## config.mk

```make
export PLATFORM = ihp-sg13g2
export DESIGN_NAME = dr_pfreq_queue
export DESIGN_NICKNAME = d
export VERILOG_FILES = /design/src/rtl/dr_pfreq_queue.sv
export SDC_FILE = /design/constraint.sdc
export NUM_CORES = 1
export LEC_CHECK = 0
export BUFFER_PORTS_ARGS = -buffer_cell sg13g2_buf_4
export CORE_ASPECT_RATIO = 1.4
export CORE_MARGIN = 20
export CORE_UTILIZATION = 49
export DETAILED_ROUTE_END_ITERATION = 10
export GPL_TIMING_DRIVEN = 1
export MAX_ROUTING_LAYER = Metal4
export PLACE_DENSITY = 0.76
export SLEW_MARGIN = 15
export SYNTH_ARGS = -nofsm -noshare
export SYNTH_HDL_FRONTEND = slang
export SYNTH_SLANG_ARGS = --single-unit
```

## constraint.sdc

```tcl
create_clock -name clk -period 1.3 [get_ports clk]
set_input_delay 0.26 -clock clk [delete_from_list [all_inputs] [get_ports clk]]
set_output_delay 0.26 -clock clk [all_outputs]
set_load 0.005 [all_outputs]
```

## src/rtl/dr_pfreq_queue.sv

```systemverilog
// Prefetch-request queue in front of directory_bank: never back-pressures the L2 side,
// drops the oldest buffered request when full. Optional duplicate filter: DR_PFQ_DEDUP_EN.
package dr_pfq_pkg;
  typedef struct packed {
    logic [5:0]  nid;
    logic [4:0]  l2id;
    logic [49:0] paddr;
  } I_l2todr_req_type;
endpackage

module dr_pfreq_queue
  import dr_pfq_pkg::*;
#(
  parameter int ENTRIES = 8
) (
  input  logic             clk,
  input  logic             reset,
  input  logic             l2todr_pfreq_valid,
  output logic             l2todr_pfreq_retry,
  input  I_l2todr_req_type l2todr_pfreq,
  output logic             drpfq_pfreq_valid,
  input  logic             drpfq_pfreq_retry,
  output I_l2todr_req_type drpfq_pfreq,
  output logic [4:0]       pfq_count,
  output logic [15:0]      pfq_drop_cnt
);
  localparam int PW = $clog2(ENTRIES);

  I_l2todr_req_type mem [ENTRIES];
  I_l2todr_req_type oreg;
  logic [PW-1:0]    head, tail;
  logic [4:0]       occ, occ_nxt, cnt;
  logic             ov, ov_nxt;
  logic [15:0]      drop_cnt;

  logic out_xfer, load_oreg, fifo_empty, fifo_full;
  logic dup, in_new, pop, bypass, push, drop;

  // Duplicate filter looks at the live FIFO window and the output register,
  // including an output register that is leaving this very cycle.
  always_comb begin
    // NOTE: every always_comb output gets a default first so no latch is inferred.
    dup = 1'b0;
`ifdef DR_PFQ_DEDUP_EN
    if (ov && oreg.paddr[49:6] == l2todr_pfreq.paddr[49:6])
      dup = 1'b1;
    for (int i = 0; i < ENTRIES; i++) begin
      if ((5'(PW'(PW'(i) - head)) < occ) &&
          (mem[i].paddr[49:6] == l2todr_pfreq.paddr[49:6]))
        dup = 1'b1;
    end
`endif
  end

  always_comb begin
    out_xfer   = ov && !drpfq_pfreq_retry;
    load_oreg  = !ov || out_xfer;
    fifo_empty = (occ == 5'd0);
    fifo_full  = (occ == 5'(ENTRIES));
    in_new     = l2todr_pfreq_valid && !dup;
    pop        = load_oreg && !fifo_empty;
    bypass     = load_oreg && fifo_empty && in_new;
    push       = in_new && !bypass;
    drop       = push && fifo_full && !pop;
    occ_nxt    = occ + 5'(push) - 5'(pop) - 5'(drop);
    ov_nxt     = load_oreg ? (pop || bypass) : ov;
  end

  always_ff @(posedge clk or posedge reset) begin
    if (reset) begin
      head     <= '0;
      tail     <= '0;
      occ      <= '0;
      ov       <= 1'b0;
      cnt      <= '0;
      drop_cnt <= '0;
    end else begin
      // A drop discards the head slot, which the tail then overwrites.
      if (pop || drop) head <= head + PW'(1);
      if (push)        tail <= tail + PW'(1);
      occ <= occ_nxt;
      ov  <= ov_nxt;
      cnt <= occ_nxt + 5'(ov_nxt);
      if (drop && drop_cnt != 16'hFFFF) drop_cnt <= drop_cnt + 16'd1;
    end
  end

  // NOTE: payload storage carries no reset; validity lives only in occ/ov.
  always_ff @(posedge clk) begin
    if (push) mem[tail] <= l2todr_pfreq;
    if (pop)
      oreg <= mem[head];
    else if (bypass)
      oreg <= l2todr_pfreq;
  end

  assign l2todr_pfreq_retry = reset;
  assign drpfq_pfreq_valid  = ov;
  assign drpfq_pfreq        = oreg;
  assign pfq_count          = cnt;
  assign pfq_drop_cnt       = drop_cnt;
endmodule

```

==> metrics.txt, run 1 <==
CTS clk-pin slew, worst paths 0.02 ns; WL/cell 31.5 µm; Worst Tran Pin Value 0.278 ns; setup slack after placement -0.127 ns; Worst setup EP type register; Final Cycle Share 1.03; vias in the first global route 17.8k; Max IR drop VDD 13600 µV; DR vias/cell 5.84; Most used DFF post-synth dfrbpq_1; Root Driver buf_16; worst setup margin -0.0343 ns; std cell rows 100; area leader, netlist dfrbpq_1; skew final 0.0112 ns; Crit. Startpoint drpfq_pfreq_valid; average size of a mapped cell 27.6 µm²; status complete, but fails checks; Sw Pwr 15.9 mW; Synth cell types 37; Layout area overhead 22.3%; gr usage total 0.119; insertion delay to the later sink of the worst-skew pair 0.33 ns; Internal 61.2 mW; Placed Area 56700 µm²; unrepaired setup endpoints after global routing yes; max-fanout violation count 1; grt ovf 0; final hold vios 0; crit start category register; CTS tree built; Post-CTS Hold Buffers 0; DP HPWL 64.4 mm; fill count 4672; share of the synthesized area in the top cell type 0.561; sequential area share after synthesis 0.561; final net count 2806; I/O Buffers 148; max-slew violations 0; I/O pin cnt 149; Final min period 1.33 ns; Yosys warnings 1; #FFs+latches synth 582; share of cells above drive strength 1 0.164; part of the power in the clock network 0.210; Post-Syn Area 50800 µm²; initial antenna violation count 1; Die Height 421 µm; Post-synth top cells dfrbpq_1, mux2_1, nor2_1, mux4_1, buf_4; setup violators final 99; GPL Wtd Cong 0.620; post-route cell area 62200 µm²; largest net degree at the start of global routing 17; total wire length 86.6 mm; Die Wd 312 µm; DIE AREA 131000 µm²; Max clock buf depth 3; Tapcells 0; DRT iter0 DRCs 656; total core area 103000 µm²; pwr dens 1240 nW/µm²; Hold Path Origin l2todr_pfreq[57]; post-route ant nets 0; # diodes 0; worst-path fanout max 6; count leader, synth dfrbpq_1; Pre-Repair DR Iteration Count 5; relative slew slack 0.889; failing checks max-fanout violations, negative setup slack; Gate Count Post-Synth 1839; DRC 0; CTS sink cnt 582; Worst R2R Start drpfq_pfreq_valid; Worst EP required 1.51 ns; Sequential Power Share 0.512; H-tree Lvls 4; synth top area cells dfrbpq_1, mux2_1, mux4_1, buf_16, nor2_1; max cap viols 0; global-route wire length before repair 134 mm; initial core utilization 0.495; Inserted Clock Buffers 90; Logic pwr share 0.278; vias 16.0k; leakage power total 3100 nW; Switching Share 0.207; Setup CP Type reg2reg; Peak Freq 749 MHz; Crit path arrival time 1.54 ns; worst min path class in2reg
placed cells by master (no fill, tap or decap), drive strengths merged, types with 7 or more instances in the layout:
cell    instances
tiehi         549
dfrbpq        582
a21oi          11
mux2          553
nand3          10
xnor2          13
nor2          197
nand2          21
xor2            7
buf           562
mux4          122
nor3           67
inv             9
path summary, 6_finish.rpt:
path | slack, ns | to | depth (start not counted)
worst max register to register | -0.03 | mem[1][44] | 10
max in group asynchronous | 0.69 | drpfq_pfreq_valid | 3
worst min-delay path | 0.11 | drpfq_pfreq[57] | 3
worst min register to register | 0.30 | pfq_drop_cnt[3] | 1
worst max-delay path | -0.03 | mem[1][44] | 10
min in group asynchronous | 0.28 | pfq_drop_cnt[3] | 2
routing by layer:
metal   wire length (µm)  track usage  vias to the layer above
Metal1                 -            -                     8423
Metal4              1140     0.000322                        0
Metal2             48900        0.222                     7412
Metal5                 0            -                        -
Metal3             36600        0.131                      195
kinds of logic after synthesis:
kind of cell           after synthesis  share of synthesized area
AO/OA/AOI/OAI                       21                    0.00403
buffers and inverters              211                     0.0865
multiplexers                       675                      0.289
AND/OR/NAND/NOR                    329                     0.0535
flip-flops                         582                      0.561
XOR/XNOR                            20                    0.00571
other                                1                   0.000143
registers in the layout, summed over array words and instances, names as in the netlist:
name,count
drpfq_pfreq,61
drpfq_pfreq_valid,1
head,3
mem,488
occ,5
pfq_count,5
pfq_drop_cnt,16
tail,3
critical path: stages (launching register included):
cell,delay (ns)
dfrbpq_2,0.18
nand2_2,0.05
nand3_1,0.05
buf_4,0.10
nand3b_1,0.09
buf_4,0.10
buf_1,0.07
nor2_2,0.13
buf_4,0.17
buf_8,0.10
mux2_1,0.16
repair_timing:
item / CTS / global route
gates resized for setup: 26 / 53
pin swaps: 6 / 9
endpoints found under the setup margin: 329 / 522
setup buffers: 11 / 22
per-stage QoR:
stage	hold slack [ns]	total power [mW]	utilization	cells	setup TNS [ns]
2_1_floorplan	0.268	54.8	-	2387	-1.30
3_3_place_gp	0.281	59.9	0.552	2618	-41.28
3_5_place_dp	0.290	60.6	0.552	2618	-32.23
4_1_cts	0.0451	77.2	0.598	2726	-0.883
5_1_grt	0.0441	80.2	0.605	2747	-31.02
6_report	0.111	77.2	0.605	2747	-1.24
power by group through the flow:
| stage | clock [mW] | combinational (mW) | sequential (mW) |
|---|---|---|---|
| floorplan | 0 | 16.5 | 38.3 |
| CTS | 16.3 | 21.3 | 39.5 |
| global route | 17.0 | 23.1 | 40.2 |
| finish | 16.2 | 21.5 | 39.5 |
| detailed placement | 0 | 20.9 | 39.7 |
| global placement | 0 | 20.6 | 39.3 |
final cells by class:
class | instances | area, µm² | share of cell area
timing repair buffer | 465 | 7260 | 0.117
clock inverter | 1 | 7.26 | 0.000117
multi-input combinational | 1045 | 17900 | 0.289
tie | 549 | 3980 | 0.0641
sequential | 582 | 28500 | 0.459
inverter | 8 | 45.4 | 0.000730
clock buffer | 97 | 4400 | 0.0708
No activity file was read; power rests on OpenSTA's default activity.
==> inputs of run 2 (changes only) <==
--- a/config.mk
+++ b/config.mk
@@ -12,7 +12,7 @@
 export DETAILED_ROUTE_END_ITERATION = 10
 export GPL_TIMING_DRIVEN = 1
 export MAX_ROUTING_LAYER = Metal4
-export PLACE_DENSITY = 0.76
+export PLACE_DENSITY = 0.74
 export SLEW_MARGIN = 15
 export SYNTH_ARGS = -nofsm -noshare
 export SYNTH_HDL_FRONTEND = slang
==> constraint.sdc (replaced) <==
create_clock -name clk -period 1.4 [get_ports clk]
set_input_delay 0.28 -clock clk [delete_from_list [all_inputs] [get_ports clk]]
set_output_delay 0.28 -clock clk [all_outputs]
set_load 0.005 [all_outputs]
==> run 2 against run 1 <==
Compared with the run above: the run still ends with max-fanout violations, negative setup slack unresolved; fmax shrank 12%; clock-buffer cell count unchanged; worst hold slack better by 0.024 ns; register-to-register slack lost 0.08 ns; wire length increased by 0.92%; utilization is 1.2 points higher; critical path type unchanged; critical path depth grew 1; die area stayed put.
==> metrics.txt, run 2 (same netlist as run 1, synthesis figures left out) <==
status complete, but fails checks (unchanged); failing checks max-fanout violations, negative setup slack (unchanged); WL/cell 31.3 µm (was 31.5 µm); std cell rows 100 (unchanged); TNS Setup -7.68 ns (was -1.24 ns); Setup CP Type reg2reg (unchanged); global-route wire length before repair 133 mm (was 134 mm); Multi-input gate area 18000 µm² (was 17900 µm²); Max IR drop VDD 9940 µV (was 13600 µV); post-route cell area 63400 µm² (was 62200 µm²); # diodes 0 (unchanged); most common cell after layout, fill and taps aside dfrbpq_1 (unchanged); Worst EP required 1.63 ns (was 1.51 ns); worst-path fanout max 4 (was 6); DIE AREA 131000 µm² (unchanged); leakage power total 3070 nW (was 3100 nW); Crit path arrival time 1.74 ns (was 1.54 ns); fin cells 2794 (was 2747); grt ovf 0 (unchanged); max-fanout violation count 1 (unchanged); initial core utilization 0.495 (unchanged); DRT iter0 DRCs 611 (was 656); Largest register FFs 488 (unchanged); post-route ant nets 0 (unchanged); Final min period 1.51 ns (was 1.33 ns); final net count 2853 (was 2806); DRC 0 (unchanged); Sw Pwr 14.8 mW (was 15.9 mW); fill count 4588 (was 4672); insertion delay to the later sink of the worst-skew pair 0.35 ns (was 0.33 ns); largest net degree at the start of global routing 17 (unchanged); max-slew violations 0 (unchanged); vias in the first global route 17.7k (was 17.8k); DR vias/cell 5.74 (was 5.84); initial antenna violation count 0 (was 1); Switching Share 0.205 (was 0.207); Root Driver buf_16 (unchanged); worst setup margin -0.111 ns (was -0.0343 ns); crit start category register (unchanged); post-layout util 0.617 (was 0.605); final hold vios 0 (unchanged); worst min path class in2reg (unchanged); H-tree Lvls 4 (unchanged); Reg with most FFs mem (unchanged); setup violators final 280 (was 99); reg-to-reg critical path endpoint mem[6][16] (was mem[1][44]); setup slack after placement -0.140 ns (was -0.127 ns); Final Cycle Share 1.08 (was 1.03); Layout area overhead 24.7% (was 22.3%); hold worst-path end drpfq_pfreq[5] (was drpfq_pfreq[57]); GPL Wtd Cong 0.631 (was 0.620); commonest non-fill, non-tap cells in the layout dfrbpq_1, mux2_1, tiehi (unchanged); Internal 57.4 mW (was 61.2 mW); Hold Path Origin l2todr_pfreq[5] (was l2todr_pfreq[57]); Inserted Clock Buffers 90 (unchanged); I/O Buffers 148 (unchanged); relative slew slack 0.845 (was 0.889); share of cells above drive strength 1 0.171 (was 0.164); R2R setup slack -0.11 ns (was -0.03 ns); CTS clk-pin slew, worst paths 0.02 ns (about the same); Die Wd 312 µm (unchanged); Peak Freq 662 MHz (was 749 MHz); FF/Latch Area 28500 µm² (about the same); vias 16.0k (about the same); part of the power in the clock network 0.208 (was 0.210); Worst Tran Pin Value 0.389 ns (was 0.278 ns); Tapcells 0 (unchanged); max cap viols 0 (unchanged); Max clock buf depth 3 (unchanged); gr usage total 0.118 (was 0.119); Sequential Power Share 0.509 (was 0.512); Logic pwr share 0.283 (was 0.278); Pre-Repair DR Iteration Count 5 (unchanged); CTS sink cnt 582 (unchanged); hold depth 3 (unchanged); unrepaired setup endpoints after global routing yes (unchanged); total wire length 87.4 mm (was 86.6 mm); I/O pin cnt 149 (unchanged); CTS tree built (unchanged); Worst setup EP type register (unchanged); Placed Area 56600 µm² (was 56700 µm²); placed cells 2619 (was 2618); total core area 103000 µm² (unchanged); skew final 0.0356 ns (was 0.0112 ns); R2R cell count 11 (was 10); Die Height 421 µm (unchanged); DP HPWL 64.9 mm (was 64.4 mm); Worst R2R Start occ[4] (was drpfq_pfreq_valid); pwr dens 1140 nW/µm² (was 1240 nW/µm²)
run 2: timing repair:
| action | 4_1_cts | 5_1_grt |
|---|---|---|
| setup buffers | 10 | 49 |
| endpoints found under the hold margin | 0 | 19 |
| resized for setup | 29 | 109 |
| pin swaps | 7 | 6 |
| hold buffers | 0 | 18 |
| endpoints found under the setup margin | 372 | 507 |
run 2: layout make-up:
| class | instances | area share |
|---|---|---|
| sequential | 582 | 0.450 |
| multi-input combinational | 1045 | 0.283 |
| timing repair buffer | 512 | 0.133 |
| clock buffer | 97 | 0.0694 |
| tie | 549 | 0.0629 |
| inverter | 8 | 0.000716 |
| clock inverter | 1 | 0.000115 |
run 2: routing by layer:
metal	track usage	routed length (µm)
Metal2	0.214	48600
Metal3	0.135	37700
Metal4	0	1040
Metal5	-	0
run 2: worst max path at each step:
stage | start | endpoint | depth (start not counted)
after floorplan | occ[1] | mem[3][0] | 11
after detailed placement | drpfq_pfreq_retry | mem[4][37] | 10
after CTS | occ[4] | mem[6][33] | 10
after global routing | occ[0] | drpfq_pfreq[20] | 10
after global placement | drpfq_pfreq_retry | mem[6][56] | 10
final | occ[4] | mem[6][16] | 11
run 2: power groups by stage:
stage	registers [mW]	logic [mW]	clock network (mW)
2_1_floorplan	35.6	15.3	0
3_3_place_gp	36.5	19.1	0
3_5_place_dp	36.9	19.4	0
4_1_cts	36.8	19.8	15.1
5_1_grt	37.3	21.9	15.8
6_report	36.7	20.4	15.0
run 2: stage by stage:
step           total power, mW  hold WS [ns]
5_1_grt                   75.0       0.00190
2_1_floorplan             50.9         0.268
4_1_cts                   71.8        0.0467
3_3_place_gp              55.6         0.281
3_5_place_dp              56.3         0.293
6_report                  72.2         0.135
run 2: worst max-delay path, cell delays in order (launching register included):
cell      delay [ns]
dfrbpq_2        0.18
nor4_2          0.19
nand3_1         0.13
buf_4           0.12
buf_1           0.07
nand3_1         0.05
buf_4           0.11
nor2_2          0.08
buf_8           0.09
buf_16          0.07
buf_1           0.13
mux2_1          0.16
==> inputs of run 3 (changes only) <==
--- a/config.mk
+++ b/config.mk
@@ -5,14 +5,14 @@
 export SDC_FILE = /design/constraint.sdc
 export NUM_CORES = 1
 export LEC_CHECK = 0
-export BUFFER_PORTS_ARGS = -buffer_cell sg13g2_buf_4
+export BUFFER_PORTS_ARGS = -buffer_cell sg13g2_buf_1
 export CORE_ASPECT_RATIO = 1.4
 export CORE_MARGIN = 20
 export CORE_UTILIZATION = 49
 export DETAILED_ROUTE_END_ITERATION = 10
 export GPL_TIMING_DRIVEN = 1
 export MAX_ROUTING_LAYER = Metal4
-export PLACE_DENSITY = 0.74
+export PLACE_DENSITY = 0.8
 export SLEW_MARGIN = 15
 export SYNTH_ARGS = -nofsm -noshare
 export SYNTH_HDL_FRONTEND = slang
==> run 3 against run 2 <==
Compared with the run above: the flow finishes with violations (max-fanout violations); utilization is 1.9 points lower; fmax is 9.9% higher; sequential share of layout area is 1.4 points higher; power is 1.1% lower; critical path type unchanged; non-clock buffer count is 51 lower; worst hold slack better by 0.010 ns; clock power hardly changed; clock skew is 0.028 ns lower; final area is 3.1% lower; largest power group unchanged.
==> metrics.txt, run 3 (same netlist as run 1, synthesis figures left out) <==
status complete, but fails checks (unchanged); failing checks max-fanout violations (was max-fanout violations, negative setup slack); I/O pin cnt 149 (unchanged); insertion delay to the later sink of the worst-skew pair 0.33 ns (was 0.35 ns); DRC 0 (unchanged); gr usage total 0.120 (was 0.118); fill count 4695 (was 4588); final hold vios 0 (unchanged); Reg with most FFs mem (unchanged); H-tree Lvls 4 (unchanged); DIE AREA 131000 µm² (unchanged); Max IR drop VDD 18900 µV (was 9940 µV); worst hold slack 0.145 ns (was 0.135 ns); Root Driver buf_16 (unchanged); max-fanout violation count 1 (unchanged); Worst R2R Start drpfq_pfreq_valid (was occ[4]); std cell rows 100 (unchanged); Inserted Clock Buffers 90 (unchanged); Metal2 wire length 50.9 mm (was 48.6 mm); Max clock buf depth 3 (unchanged); Die Height 421 µm (unchanged); setup violators final 0 (was 280); skew final 0.00805 ns (was 0.0356 ns); Pre-Repair DR Iteration Count 5 (unchanged); Metal3 Wirelength 35.8 mm (was 37.7 mm); Crit path arrival time 1.57 ns (was 1.74 ns); max-slew violations 0 (unchanged); Placed Area 55500 µm² (was 56600 µm²); share of cells above drive strength 1 0.108 (was 0.171); Layout area overhead 20.9% (was 24.7%); initial core utilization 0.495 (unchanged); CTS tree built (unchanged); worst min path class in2reg (unchanged); Worst setup EP type register (unchanged); hold depth 3 (unchanged); worst-path fanout max 8 (was 4); WL/cell 32.0 µm (was 31.3 µm); crit start category register (unchanged); Final Cycle Share 0.982 (was 1.08); Tapcells 0 (unchanged); relative slew slack 0.882 (was 0.845); largest net degree at the start of global routing 17 (unchanged); post-route cell area 61400 µm² (was 63400 µm²); total wire length 87.8 mm (was 87.4 mm); global-route wire length before repair 135 mm (was 133 mm); DP HPWL 64.8 mm (was 64.9 mm); CTS clk-pin slew, worst paths 0.02 ns (about the same); Post-CTS Hold Buffers 0 (unchanged); unrepaired setup endpoints after global routing yes (unchanged); post-route ant nets 0 (unchanged); Final min period 1.37 ns (was 1.51 ns); grt ovf 0 (unchanged); leakage power total 3130 nW (was 3070 nW); initial antenna violation count 0 (unchanged); GPL Wtd Cong 0.620 (was 0.631); # diodes 0 (unchanged); TNS Setup 0 ns (was -7.68 ns); hold worst-path end drpfq_pfreq[45] (was drpfq_pfreq[5]); commonest non-fill, non-tap cells in the layout dfrbpq_1, mux2_1, tiehi (unchanged); Worst EP required 1.60 ns (was 1.63 ns); DR vias/cell 5.86 (was 5.74); Hold Path Origin l2todr_pfreq[45] (was l2todr_pfreq[5]); Worst Tran Pin Value 0.296 ns (was 0.389 ns); final net count 2802 (was 2853); total core area 103000 µm² (unchanged); I/O Buffers 148 (unchanged); most common cell after layout, fill and taps aside dfrbpq_1 (unchanged); Setup CP Type reg2reg (unchanged); vias 16.1k (was 16.0k); reg-to-reg critical path endpoint mem[0][2] (was mem[6][16]); Die Wd 312 µm (unchanged); Largest register FFs 488 (unchanged); pwr dens 1160 nW/µm² (was 1140 nW/µm²); max cap viols 0 (unchanged); CTS sink cnt 582 (unchanged); Peak Freq 727 MHz (was 662 MHz); Metal4 WL post-DR 1.15 mm (was 1.04 mm); DRT iter0 DRCs 657 (was 611); R2R setup slack 0.03 ns (was -0.11 ns); vias in the first global route 17.9k (was 17.7k); R2R cell count 9 (was 11)
run 3: worst max path at each step:
stage	endpoint	slack (ns)	from
6_report	mem[0][2]	0.03	drpfq_pfreq_valid
5_1_grt	mem[0][19]	-0.05	drpfq_pfreq_valid
4_1_cts	mem[6][24]	-0.03	occ[2]
3_5_place_dp	mem[6][25]	-0.17	drpfq_pfreq_retry
3_3_place_gp	mem[6][22]	-0.18	drpfq_pfreq_retry
2_1_floorplan	mem[3][0]	0.04	occ[1]
run 3: repair_timing:
item	in CTS	in global routing
resized for setup	37	71
setup endpoints to repair	273	515
setup buffers	6	18
pin swaps	6	6
run 3: final cells by class:
cell class,instances,area [µm²],share of cell area
Sequential cell,582,28500,0.464
Multi-Input combinational cell,1045,17900,0.292
Timing Repair Buffer,461,6560,0.107
Clock buffer,97,4400,0.0716
Tie cell,549,3980,0.0649
Inverter,8,45.4,0.000738
Clock inverter,1,7.26,0.000118
run 3: layer usage:
| layer | global-route usage | vias to the layer above | share of wire |
|---|---|---|---|
| Metal5 | - | - | 0 |
| Metal4 | 0.000998 | 0 | 0.013 |
| Metal3 | 0.128 | 202 | 0.41 |
| Metal2 | 0.229 | 7462 | 0.58 |
| Metal1 | - | 8414 | - |
run 3: where the power goes:
part	switching, mW	internal [mW]
clock network	4.96	10.1
logic	6.95	12.8
registers	2.96	33.7
total	14.9	56.5
run 3: critical path: stages, from the launching register on:
cell      delay [ns]
dfrbpq_2        0.18
nand2_2         0.06
nand3_1         0.06
buf_4           0.10
nand3b_1        0.12
buf_2           0.11
nor3_2          0.16
buf_8           0.17
buf_16          0.10
mux2_1          0.17
run 3: stage by stage:
stage | setup WS, ns | util | power, mW | std cells
2_1_floorplan | 0.0365 | - | 50.9 | 2387
3_3_place_gp | -0.179 | 0.541 | 54.9 | 2622
3_5_place_dp | -0.172 | 0.541 | 55.7 | 2622
4_1_cts | -0.0305 | 0.590 | 71.2 | 2726
5_1_grt | -0.0521 | 0.598 | 74.1 | 2743
6_report | 0.0252 | 0.598 | 71.4 | 2743
